## src/rtl/sccb_pkg.sv

```systemverilog
// sccb_pkg: shared state encoding, SCCB data width and default timing for the SCCB write arbiter
package sccb_pkg;
  typedef enum logic [2:0] {
    ST_IDLE,
    ST_LAUNCH,
    ST_WAIT_BUSY,
    ST_XFER,
    ST_GAP
  } state_t;
  localparam int SCCB_DW = 8;
  localparam int DEF_GAP_CYC = 50;
  localparam int DEF_START_WAIT = 64;
  localparam int DEF_TIMEOUT_CYC = 2500000;
endpackage

```

## src/rtl/sccb_arbiter_if.sv

```systemverilog
// sccb_arbiter_if: requester handshake plus SCCB_send launch/busy signals of the arbiter
interface sccb_arbiter_if
  import sccb_pkg::*;
#(
  parameter int N_REQ = 2
);
  logic [N_REQ-1:0] req, gnt, done, err;
  logic [SCCB_DW*N_REQ-1:0] req_addr, req_value;
  logic sccb_send, sccb_busy, bus_idle;
  logic [SCCB_DW-1:0] sccb_address, sccb_value;
  modport slave (
    input  req, req_addr, req_value, sccb_busy,
    output gnt, done, err, sccb_send, sccb_address, sccb_value, bus_idle
  );
  modport master (
    output req, req_addr, req_value, sccb_busy,
    input  gnt, done, err, sccb_send, sccb_address, sccb_value, bus_idle
  );
endinterface

```

## src/rtl/sccb_rr_pick.sv

```systemverilog
// sccb_rr_pick: combinational round-robin picker, first set request at or after ptr (wrapping)
module sccb_rr_pick #(
  parameter int N_REQ = 2
) (
  input  logic [N_REQ-1:0]         req,
  input  logic [$clog2(N_REQ)-1:0] ptr,
  output logic [N_REQ-1:0]         onehot,
  output logic [$clog2(N_REQ)-1:0] idx,
  output logic                     any
);
  localparam int IW = $clog2(N_REQ);
  logic [N_REQ-1:0] rot;
  logic [IW-1:0] off;
  logic [IW:0] sum;
  // rotate so bit 0 is the requester the pointer names, then take the lowest set offset
  assign rot = N_REQ'({req, req} >> ptr);
  always_comb begin
    off = '0;
    for (int k = N_REQ - 1; k >= 0; k--)
      if (rot[k]) off = IW'(k);
  end
  assign sum = {1'b0, ptr} + {1'b0, off};
  assign idx = sum >= (IW+1)'(N_REQ) ? IW'(sum - (IW+1)'(N_REQ)) : IW'(sum);
  assign any = |req;
  assign onehot = any ? N_REQ'(1) << idx : '0;
endmodule

```

## src/rtl/sccb_arbiter.sv

```systemverilog
// sccb_arbiter: round-robin sharing of one SCCB_send write engine between N_REQ requesters.
// Define SCCB_ARB_TIMEOUT_EN to add the start/busy watchdog that ends a stuck write with an err pulse.
module sccb_arbiter
  import sccb_pkg::*;
#(
  parameter int N_REQ   = 2,
  parameter int GAP_CYC = DEF_GAP_CYC
`ifdef SCCB_ARB_TIMEOUT_EN
  ,
  parameter int START_WAIT  = DEF_START_WAIT,
  parameter int TIMEOUT_CYC = DEF_TIMEOUT_CYC
`endif
) (
  input logic           clk,
  input logic           rst_n,
  sccb_arbiter_if.slave bus
);
  localparam int IW = $clog2(N_REQ);
  localparam int GW = $clog2(GAP_CYC + 1);
  state_t state, nxt;
  logic [N_REQ-1:0] pick_oh;
  logic [IW-1:0] pick_idx, ptr, g;
  logic any, busy_q, busy_qq, rise, fall, gap_end, wd_exp;
  logic [GW-1:0] gap_cnt;

  sccb_rr_pick #(.N_REQ(N_REQ)) u_pick (
    .req(bus.req), .ptr(ptr), .onehot(pick_oh), .idx(pick_idx), .any(any)
  );

  assign rise = busy_q & ~busy_qq;
  assign fall = ~busy_q & busy_qq;
  assign gap_end = gap_cnt == GW'(GAP_CYC - 1);
  assign bus.bus_idle = state == ST_IDLE;

`ifdef SCCB_ARB_TIMEOUT_EN
  localparam int WD_MAX = START_WAIT > TIMEOUT_CYC ? START_WAIT : TIMEOUT_CYC;
  localparam int WW = $clog2(WD_MAX + 1);
  logic [WW-1:0] wd_cnt;
  // a busy edge in the expiry cycle wins over the watchdog
  assign wd_exp = (state == ST_WAIT_BUSY && !rise && wd_cnt == WW'(START_WAIT - 1)) ||
                  (state == ST_XFER && !fall && wd_cnt == WW'(TIMEOUT_CYC - 1));
  always_ff @(posedge clk or negedge rst_n)
    if (!rst_n) wd_cnt <= '0;
    else wd_cnt <= state == nxt ? wd_cnt + 1'b1 : '0;
`else
  assign wd_exp = 1'b0;
  assign bus.err = '0;
`endif

  always_ff @(posedge clk or negedge rst_n)
    if (!rst_n) state <= ST_IDLE;
    else state <= nxt;

  always_comb begin
    nxt = state;
    case (state)
      ST_IDLE:      nxt = any ? ST_LAUNCH : ST_IDLE;
      ST_LAUNCH:    nxt = ST_WAIT_BUSY;
      ST_WAIT_BUSY: nxt = rise ? ST_XFER : wd_exp ? ST_GAP : ST_WAIT_BUSY;
      ST_XFER:      nxt = (fall || wd_exp) ? ST_GAP : ST_XFER;
      ST_GAP:       nxt = gap_end ? ST_IDLE : ST_GAP;
      default:      nxt = ST_IDLE;
    endcase
  end

  always_ff @(posedge clk or negedge rst_n)
    if (!rst_n) begin
      busy_q <= 1'b0;
      busy_qq <= 1'b0;
      bus.gnt <= '0;
      bus.done <= '0;
`ifdef SCCB_ARB_TIMEOUT_EN
      bus.err <= '0;
`endif
      bus.sccb_send <= 1'b0;
      bus.sccb_address <= '0;
      bus.sccb_value <= '0;
      ptr <= '0;
      g <= '0;
      gap_cnt <= '0;
    end else begin
      busy_q <= bus.sccb_busy;
      busy_qq <= busy_q;
      bus.done <= '0;
      gap_cnt <= state == ST_GAP ? gap_cnt + 1'b1 : '0;
      if (state == ST_IDLE && any) begin
        bus.gnt <= pick_oh;
        g <= pick_idx;
        bus.sccb_address <= SCCB_DW'(bus.req_addr >> {pick_idx, 3'b000});
        bus.sccb_value <= SCCB_DW'(bus.req_value >> {pick_idx, 3'b000});
      end
      if (state == ST_LAUNCH) begin
        bus.sccb_send <= ~bus.sccb_send;
        ptr <= g == IW'(N_REQ - 1) ? '0 : g + 1'b1;
      end
      if (state == ST_XFER && fall) begin
        bus.done <= bus.gnt;
        bus.gnt <= '0;
      end
`ifdef SCCB_ARB_TIMEOUT_EN
      bus.err <= '0;
      if (wd_exp) begin
        bus.err <= bus.gnt;
        bus.gnt <= '0;
      end
`endif
    end
endmodule
```

## src/flat_wrapper.sv

```systemverilog
// flat-port wrapper written by rule: the top's interface ports become plain ports
module sccb_arbiter_flat import sccb_pkg::*;
#(
  parameter int N_REQ   = 2,
  parameter int GAP_CYC = DEF_GAP_CYC

)
  (clk, rst_n, bus_req, bus_req_addr, bus_req_value, bus_sccb_busy, bus_gnt, bus_done, bus_err, bus_sccb_send, bus_sccb_address, bus_sccb_value, bus_bus_idle);
  sccb_arbiter_if #(.N_REQ(N_REQ)) bus_i ();
  input logic clk;
  input logic rst_n;
  input wire logic [$bits(bus_i.req)-1:0] bus_req;
  input wire logic [$bits(bus_i.req_addr)-1:0] bus_req_addr;
  input wire logic [$bits(bus_i.req_value)-1:0] bus_req_value;
  input wire logic [$bits(bus_i.sccb_busy)-1:0] bus_sccb_busy;
  output wire logic [$bits(bus_i.gnt)-1:0] bus_gnt;
  output wire logic [$bits(bus_i.done)-1:0] bus_done;
  output wire logic [$bits(bus_i.err)-1:0] bus_err;
  output wire logic [$bits(bus_i.sccb_send)-1:0] bus_sccb_send;
  output wire logic [$bits(bus_i.sccb_address)-1:0] bus_sccb_address;
  output wire logic [$bits(bus_i.sccb_value)-1:0] bus_sccb_value;
  output wire logic [$bits(bus_i.bus_idle)-1:0] bus_bus_idle;
  assign bus_i.req = bus_req;
  assign bus_i.req_addr = bus_req_addr;
  assign bus_i.req_value = bus_req_value;
  assign bus_i.sccb_busy = bus_sccb_busy;
  assign bus_gnt = bus_i.gnt;
  assign bus_done = bus_i.done;
  assign bus_err = bus_i.err;
  assign bus_sccb_send = bus_i.sccb_send;
  assign bus_sccb_address = bus_i.sccb_address;
  assign bus_sccb_value = bus_i.sccb_value;
  assign bus_bus_idle = bus_i.bus_idle;
  sccb_arbiter #(.N_REQ(N_REQ), .GAP_CYC(GAP_CYC)) u_core (.clk(clk), .rst_n(rst_n), .bus(bus_i));
endmodule
```

## config.mk

```make
export PLATFORM = asap7
export DESIGN_NAME = sccb_arbiter_flat
export DESIGN_NICKNAME = d
export VERILOG_FILES = /design/src/rtl/sccb_pkg.sv /design/src/rtl/sccb_arbiter_if.sv /design/src/rtl/sccb_rr_pick.sv /design/src/rtl/sccb_arbiter.sv /design/src/flat_wrapper.sv
export SDC_FILE = /design/constraint.sdc
export NUM_CORES = 1
export LEC_CHECK = 0
export ABC_AREA = 1
export BUFFER_PORTS_ARGS = -buffer_cell BUFx2_ASAP7_75t_R
export CAP_MARGIN = 25
export CORE_ASPECT_RATIO = 1.5
export CORE_MARGIN = 0.75
export CORE_UTILIZATION = 57
export CORNER = TC
export CTS_CLUSTER_SIZE = 16
export DETAILED_ROUTE_END_ITERATION = 10
export PLACE_DENSITY = 0.85
export SLEW_MARGIN = 0
export SYNTH_ARGS = -nofsm -noshare
export SYNTH_HDL_FRONTEND = slang
export SYNTH_SLANG_ARGS = --single-unit
```

## constraint.sdc

```tcl
# times in ps, capacitances in fF
create_clock -name clk -period 600 [get_ports clk]
set_input_delay 60 -clock clk [delete_from_list [all_inputs] [get_ports clk]]
set_output_delay 60 -clock clk [all_outputs]
set_load 2 [all_outputs]
```

==> metrics, run 1 <==
detailed-routed wire length on M3 234 um; post-synthesis instance area 28.1 um2; Initial Util 0.591; diodes inserted 0; maximum number of pins on one net before global-route repair 35; number of global-route vias before repair 2025; Num Clock Sinks 34; Arrival @ worst endpoint 210 ps; Leakage Power 0.0212 uW; maximum single-stage delay on the critical path 85 ps; cell at the root of the clock tree BUFx2_ASAP7_75t_R; terminating pin of the worst hold path u_core.busy_q; Total Routed Length 437 um; startpoint type of the worst setup path flop; endpoints failing setup 0; required arrival time at the worst endpoint 540 ps; most frequent standard cell in the layout excluding fill and tap cells BUFx2_ASAP7_75t_R; max frequency 3.70 GHz; Placeable Area 47.5 um2; port buffer count 58; Antenna Violating Nets Remaining 0; number of buffers inserted by post-CTS setup repair 0; run status finished, final reports clean; fraction of the mapped netlist area in compound gates 0.173; I/O pin total 61; slew margin rel. 0.543; proportion of synthesized chip area in sequential cells 0.459; mean routed wirelength per cell 1.21 um; Final Cycle Share 0.450; M2 Routed Length 138 um; clock slew at reported path FFs 32 ps; setup repair after global routing missed its margin no; count of warnings emitted by yosys 1; first-pass GRT wire length 783 um; number of storage elements in the synthesis netlist 34; Hold Crit Class primary input to flop; global routing usage summed across all routing layers 0.0838; vias after detailed routing 1881; number of distinct library cells after synthesis 22; die height 10.1 um; TritonCTS clock tree done; fraction of the mapped netlist area in adder cells 0.00468; endpoint of the worst register-to-register path u_core.bus.sccb_value[6]; Row Count 31; fraction of the mapped netlist area in simple logic gates 0.242; Final Hold Slack 20.3 ps; number of buffers on the longest clock path 2; final global-route overflow total 0; setup tns final 0 ps; dominant combinational cell family by area after synthesis simple AND/OR/NAND/NOR gates; category of the most critical setup path flop to output pin; final weighted congestion in routability-driven placement 0.496; Die Width 7.23 um; crit path max fanout 6; final routed DRC violation total 0; power density cells 8860 nW/um2; Avg Inst Size Synth 0.134 um2; share of the synthesized netlist area taken by xor and xnor gates 0.00572; slack of the worst reg-to-reg path 354 ps; pins over their slew limit 0; max cap viols 0; ratio of cells with drive above 1 in the final layout 0.303; post-route minimum period 270 ps; Least-Margin Pin Slew 146 ps; number of hold-slack violations in the final timing report 0; Crit-path slowest cell DFFASRHQNx1_ASAP7_75t_R; area of the die 72.9 um2; layout-stage area growth over the synthesis result 26.0%; reg2reg start u_core.ptr; cell chain of the critical path AND3x1 -> BUFx2; Worst Reg2Reg Path Length in Cells 3; HPWL after detailed placement 357 um; total number of nets in the final design 336; Cells after Synth 209; clock latency at the later pin of the worst-skew pair 52 ps; maximum VDD drop 4.06 mV; number of search-and-repair iterations in the first detailed-routing pass 3; Routed M4 length 35 um; Inserted Clock Buffers 5; number of DRC markers in iteration 0 43; H-Tree Depth 2; hold path depth 2; vias per cell 5.20; largest clock skew in the final design 5.88 ps; start point of the worst hold path bus_sccb_busy; commonest cells after routing, fill and taps aside 65 x BUFx2_ASAP7_75t_R, 47 x INVx1_ASAP7_75t_R, 39 x OAI21x1_ASAP7_75t_R, 34 x DFFASRHQNx1_ASAP7_75t_R, 34 x TIEHIx1_ASAP7_75t_R; critical path capture point type output pin
-- logic make-up after synthesis --
group,after synthesis
simple gates,72
compound gates,42
flops,34
fa+ha+maj,1
xor+xnor,1
buf+inv,57
other cells,2
-- worst max-delay path by stage --
stage / end / startpoint / cells after the start / slack [ps]
floorplan: u_core.g / u_core.state[1] / 4 / 373
global placement: u_core.bus.sccb_address[2] / bus_req[1] / 5 / 352
detailed placement: u_core.bus.sccb_address[3] / bus_req[1] / 5 / 349
CTS: bus_bus_idle / u_core.state[0] / 2 / 327
global route: bus_bus_idle / u_core.state[0] / 2 / 319
finish: bus_bus_idle / u_core.state[0] / 2 / 330
-- flip-flops by register name, indices dropped and copies added (netlist names), 2 cells and up --
signal                   flops
u_core.bus.sccb_value        8
u_core.bus.gnt               2
u_core.bus.sccb_address      8
u_core.state                 3
u_core.gap_cnt               6
u_core.bus.done              2
-- metal layers --
layer  share of wire  track usage
M2              0.32        0.159
M3              0.54        0.178
M4             0.080       0.0324
M5             0.069       0.0402
M6                 0            0
M7                 0            0
-- per-stage QoR --
step / setup slack [ps] / instance area, um2 / power (uW) / util / cells
detailed placement: 349 / 34.5 / 273 / 0.726 / 353
CTS: 327 / 35.3 / 316 / 0.743 / 361
finish: 330 / 35.4 / 313 / 0.745 / 362
floorplan: 373 / 29.5 / 246 / - / 243
global route: 319 / 35.4 / 327 / 0.745 / 362
global placement: 352 / 34.5 / 270 / 0.726 / 353
-- cells in the mapped netlist --
cell,instances,area share
INVx1_ASAP7_75t_R,47,0.073
OAI21x1_ASAP7_75t_R,39,0.16
DFFASRHQNx1_ASAP7_75t_R,34,0.46
NAND2x1_ASAP7_75t_R,25,0.078
AND2x2_ASAP7_75t_R,20,0.062
NOR2x1_ASAP7_75t_R,11,0.034
AND3x1_ASAP7_75t_R,7,0.022
BUFx2_ASAP7_75t_R,6,0.016
NAND3x1_ASAP7_75t_R,4,0.023
AO21x1_ASAP7_75t_R,2,0.0062
BUFx6f_ASAP7_75t_R,2,0.010
OR3x1_ASAP7_75t_R,2,0.0062
AOI21x1_ASAP7_75t_R,1,0.0042
BUFx12f_ASAP7_75t_R,1,0.0094
BUFx4f_ASAP7_75t_R,1,0.0042
MAJx2_ASAP7_75t_R,1,0.0047
NAND2x2_ASAP7_75t_R,1,0.0052
NOR2x2_ASAP7_75t_R,1,0.0052
NOR3x1_ASAP7_75t_R,1,0.0057
TIEHIx1_ASAP7_75t_R,1,0.0016
TIELOx1_ASAP7_75t_R,1,0.0016
XOR2x2_ASAP7_75t_R,1,0.0057
-- power by group --
| group | total, uW | internal, uW | switching [uW] |
|---|---|---|---|
| Sequential | 108 | 93.6 | 14.6 |
| Clock | 44.0 | 22.6 | 21.4 |
| Combinational | 161 | 63.8 | 97.2 |
-- repair_timing --
item,CTS,global route
gates resized for setup,0,0
hold buffers,0,1
hold endpoints to repair,0,1
-- worst max-delay path, delay by kind of cell, from the launching register on --
family,cells,cell delay [ps]
DFF,1,85
and+or+nand+nor,1,45
buffers and inverters,1,27
-- layout make-up --
cell class | instances | area [um2]
fill | 257 | 12.1
timing repair buffer | 59 | 4.30
multi-input combinational | 116 | 11.9
tap | 62 | 1.81
clock buffer | 8 | 0.816
sequential | 34 | 12.9
tie | 36 | 1.57
inverter | 47 | 2.06
No activity file was read; power rests on OpenSTA's default activity.
==> run 2: changes to the inputs <==
CORE_UTILIZATION = 53   (was 57)
PLACE_DENSITY = 0.8   (was 0.85)
clock period = 270 ps   (was 600 ps; I/O delays follow)
==> metrics, run 2 (synthesis gave the netlist of run 1 again) <==
Crit-path slowest cell MAJx2_ASAP7_75t_R; maximum number of pins on one net before global-route repair 35; CTS-repair resized insts 0; number of DRC markers in iteration 0 13; maximum VDD drop 10.5 mV; number of buffers on the longest clock path 2; final global-route overflow total 0; maximum single-stage delay on the critical path 82 ps; total number of nets in the final design 354; power density cells 19100 nW/um2; number of hold-slack violations in the final timing report 0; Arrival @ worst endpoint 278 ps; Initial Util 0.552; critical path capture point type flop; cell at the root of the clock tree BUFx2_ASAP7_75t_R; Row Count 32; clock slew at reported path FFs 31 ps; slack of the worst reg-to-reg path 25 ps; first-pass GRT wire length 827 um; overall power of the completed layout 704 uW; area of the die 77.5 um2; pins over their slew limit 0; Leakage Power 0.0226 uW; most frequent standard cell in the layout excluding fill and tap cells BUFx2_ASAP7_75t_R; endpoints failing setup 0; crit path max fanout 32; post-route minimum period 245 ps; largest clock skew in the final design 4.80 ps; clock latency at the later pin of the worst-skew pair 52 ps; max cap viols 0; ratio of cells with drive above 1 in the final layout 0.343; Hold Crit Class primary input to flop; startpoint type of the worst setup path flop; die height 10.4 um; layout-stage area growth over the synthesis result 31.2%; Layout fillers 282; Inserted Clock Buffers 5; Total Routed Length 449 um; cell chain of the critical path MAJx2 -> AND2x2 -> OAI21x1; TritonCTS clock tree done; required arrival time at the worst endpoint 303 ps; final weighted congestion in routability-driven placement 0.496; setup tns final 0 ps; Die Width 7.44 um; H-Tree Depth 2; setup repair after global routing missed its margin no; Final Hold Slack 4.22 ps; Final Instance Count excl. Fillers 382; mean routed wirelength per cell 1.18 um; vias per cell 5.02; Antenna Violating Nets Remaining 0; I/O pin total 61; Num Clock Sinks 34; category of the most critical setup path flop to flop; run status finished, final reports clean; M2 Routed Length 141 um; global routing usage summed across all routing layers 0.0823; HPWL after detailed placement 336 um; diodes inserted 0; number of search-and-repair iterations in the first detailed-routing pass 3; max frequency 4.08 GHz; commonest cells after routing, fill and taps aside 82 x BUFx2_ASAP7_75t_R, 47 x INVx1_ASAP7_75t_R, 39 x OAI21x1_ASAP7_75t_R, 34 x DFFASRHQNx1_ASAP7_75t_R, 34 x TIEHIx1_ASAP7_75t_R; Least-Margin Pin Slew 149 ps; slew margin rel. 0.535; number of cells in the design after placement 355; Routed M4 length 32 um; detailed-routed wire length on M3 234 um; Placeable Area 50.9 um2; number of global-route vias before repair 2127; leading registers by flop count u_core.bus.sccb_address: 8 flops, u_core.bus.sccb_value: 8 flops, u_core.gap_cnt: 6 flops; Final Cycle Share 0.909; final routed DRC violation total 0; number of buffers inserted by post-CTS setup repair 0; vias after detailed routing 1916; port buffer count 58
run 2: cell count changes in the layout (fill, tap and decap cells not counted):
| cell | delta |
|---|---|
| BUFx10_ASAP7_75t_R | -1 |
| BUFx8_ASAP7_75t_R | +2 |
| BUFx2_ASAP7_75t_R | +17 |
run 2: area by class of cell:
class,count,area [um2],area share
Sequential cell,34,12.9,0.350
Tap cell,64,1.87,0.0507
Multi-Input combinational cell,116,11.9,0.324
Clock buffer,8,0.889,0.0242
Tie cell,36,1.57,0.0428
Inverter,47,2.06,0.0559
Timing Repair Buffer,77,5.61,0.153
run 2: final timing paths:
| kind | startpoint | end | cells past startpoint |
|---|---|---|---|
| worst max-delay path | u_core.ptr | u_core.bus.sccb_address[5] | 3 |
| worst min-delay path | bus_req_addr[2] | u_core.bus.sccb_address[2] | 4 |
| worst max register to register | u_core.ptr | u_core.bus.sccb_address[5] | 3 |
| worst min register to register | u_core.busy_q | u_core.busy_qq | 1 |
| max in group asynchronous | rst_n | u_core.bus.sccb_address[6] | 2 |
| min in group asynchronous | rst_n | u_core.bus.sccb_address[1] | 2 |
run 2: what timing repair did:
| action | 4_1_cts | 5_1_grt |
|---|---|---|
| endpoints found under the setup margin | 0 | 0 |
| endpoints found under the hold margin | 38 | 0 |
| hold buffers | 19 | 0 |
run 2: through the flow:
step	setup slack [ps]	util	instance area (um2)
2_1_floorplan	42.8	-	29.5
3_3_place_gp	31.1	0.679	34.5
3_5_place_dp	28.9	0.679	34.5
4_1_cts	26.4	0.724	36.8
5_1_grt	16.3	0.724	36.8
6_report	24.7	0.724	36.8
run 2: per-layer routing:
| layer | up-vias | part of all wire | GRT usage |
|---|---|---|---|
| M6 | 0 | 0 | 0 |
| M5 | 0 | 0.091 | 0.0520 |
| M2 | 980 | 0.31 | 0.142 |
| M1 | 804 | - | - |
| M3 | 93 | 0.52 | 0.177 |
| M7 | - | 0 | 0 |
| M4 | 39 | 0.071 | 0.0322 |
run 2: worst max-delay path: cells and delay by family, from the launching register on:
kind / cells / cell delay (ps)
AO/OA/AOI/OAI: 1 / 13
adder cells (fa/ha/maj): 1 / 82
flip-flops: 1 / 80
AND/OR/NAND/NOR: 1 / 44
run 2: report_power, final:
part | leakage, uW | internal [uW] | switching [uW] | total (uW)
Sequential | 0.00560 | 208 | 31.6 | 240
Clock | 0.00106 | 55.8 | 47.4 | 103
Combinational | 0.0159 | 145 | 216 | 361
==> run 3: changes to the inputs <==
PLACE_DENSITY = 0.86   (was 0.8)
REMOVE_ABC_BUFFERS = 1   (was not set)
==> metrics, run 3 (synthesis gave the netlist of run 1 again) <==
run status finished, final reports clean; diodes inserted 0; Final Instance Count excl. Fillers 384; Num Clock Sinks 34; clock slew at reported path FFs 32 ps; vias per cell 5.32; number of DRC markers in iteration 0 42; crit path max fanout 18; cell at the root of the clock tree BUFx2_ASAP7_75t_R; layout-stage area growth over the synthesis result 32.1%; mean routed wirelength per cell 1.28 um; pins over their slew limit 0; Hold Crit Class primary input to flop; HPWL after detailed placement 368 um; Total Routed Length 492 um; total number of nets in the final design 357; setup slack after placement 31.8 ps; Least-Margin Pin Slew 149 ps; crit path setup slack, layout 27.9 ps; CTS-repair resized insts 0; setup repair after global routing missed its margin no; die height 10.4 um; Final Cycle Share 0.897; Initial Util 0.552; leading registers by flop count u_core.bus.sccb_address: 8 flops, u_core.bus.sccb_value: 8 flops, u_core.gap_cnt: 6 flops; area of the die 77.5 um2; port buffer count 58; first-pass GRT wire length 864 um; largest clock skew in the final design 5.20 ps; Final Hold Slack 4.17 ps; Antenna Violating Nets Remaining 0; clock latency at the later pin of the worst-skew pair 51 ps; final global-route overflow total 0; number of global-route vias before repair 2131; Leakage Power 0.0230 uW; detailed-routed wire length on M3 254 um; maximum VDD drop 12.7 mV; commonest cells after routing, fill and taps aside 83 x BUFx2_ASAP7_75t_R, 47 x INVx1_ASAP7_75t_R, 39 x OAI21x1_ASAP7_75t_R, 34 x DFFASRHQNx1_ASAP7_75t_R, 34 x TIEHIx1_ASAP7_75t_R; final routed DRC violation total 0; category of the most critical setup path flop to flop; slew margin rel. 0.534; TritonCTS clock tree done; Arrival @ worst endpoint 273 ps; Inserted Clock Buffers 5; power density cells 19100 nW/um2; number of search-and-repair iterations in the first detailed-routing pass 2; number of hold-slack violations in the final timing report 0; maximum number of pins on one net before global-route repair 35; global routing usage summed across all routing layers 0.0856; post-route minimum period 242 ps; setup tns final 0 ps; Placeable Area 50.9 um2; Routed M4 length 49 um; number of buffers inserted by post-CTS setup repair 0; most frequent standard cell in the layout excluding fill and tap cells BUFx2_ASAP7_75t_R; H-Tree Depth 2; startpoint type of the worst setup path flop; endpoints failing setup 0; I/O pin total 61; Die Width 7.44 um; ratio of cells with drive above 1 in the final layout 0.347; M2 Routed Length 164 um; Row Count 32; number of cells in the design after placement 357; max cap viols 0; final weighted congestion in routability-driven placement 0.507; number of hold buffers added after CTS 19; vias after detailed routing 2043; critical path capture point type flop; required arrival time at the worst endpoint 301 ps; number of buffers on the longest clock path 2; max frequency 4.13 GHz
==> run 3: cell types whose count changed in the layout (fill, tap and decap cells not counted), sizes merged <==
cell,change
BUF,+2
==> run 3: stage by stage <==
step	utilization	area, um2	total power (uW)
2_1_floorplan	-	28.4	516
3_3_place_gp	0.685	34.8	608
3_5_place_dp	0.685	34.8	612
4_1_cts	0.727	37.0	713
5_1_grt	0.728	37.0	739
6_report	0.728	37.0	709
==> run 3: where the power goes <==
group / internal (uW) / total (uW) / switching (uW) / leakage [uW]
logic: 151 / 370 / 219 / 0.0164
registers: 208 / 241 / 32.7 / 0.00560
clock network: 49.8 / 97.9 / 48.1 / 0.000955
==> run 3: per-layer routing <==
metal  part of all wire  track usage
M7                    0            0
M6                    0            0
M5                0.049       0.0350
M4                 0.10       0.0338
M3                 0.52        0.187
M2                 0.33        0.163
==> run 3: cell type report <==
type / count / area (um2)
tie: 36 / 1.57
timing repair buffer: 80 / 5.98
sequential: 34 / 12.9
tap: 64 / 1.87
clock buffer: 7 / 0.773
inverter: 47 / 2.06
fill: 266 / 13.8
multi-input combinational: 116 / 11.9
==> run 3: critical path, stage by stage, from the launching register on <==
cell                     delay, ps
DFFASRHQNx1_ASAP7_75t_R         86
AND3x1_ASAP7_75t_R              35
NAND2x2_ASAP7_75t_R             51
NAND2x1_ASAP7_75t_R             27
OAI21x1_ASAP7_75t_R             17
==> run 3: path summary, 6_finish.rpt <==
| path | startpoint | to | slack [ps] | cells past startpoint |
|---|---|---|---|---|
| worst min-delay path | bus_req_value[7] | u_core.bus.sccb_value[7] | 4 | 4 |
| worst max register to register | u_core.state[1] | u_core.bus.gnt[0] | 28 | 4 |
| max in group asynchronous | rst_n | u_core.bus.gnt[1] | 223 | 2 |
| min in group asynchronous | rst_n | u_core.bus.sccb_value[5] | 11 | 2 |
| worst min register to register | u_core.busy_q | u_core.busy_qq | 57 | 1 |
| worst max-delay path | u_core.state[1] | u_core.bus.gnt[0] | 28 | 4 |
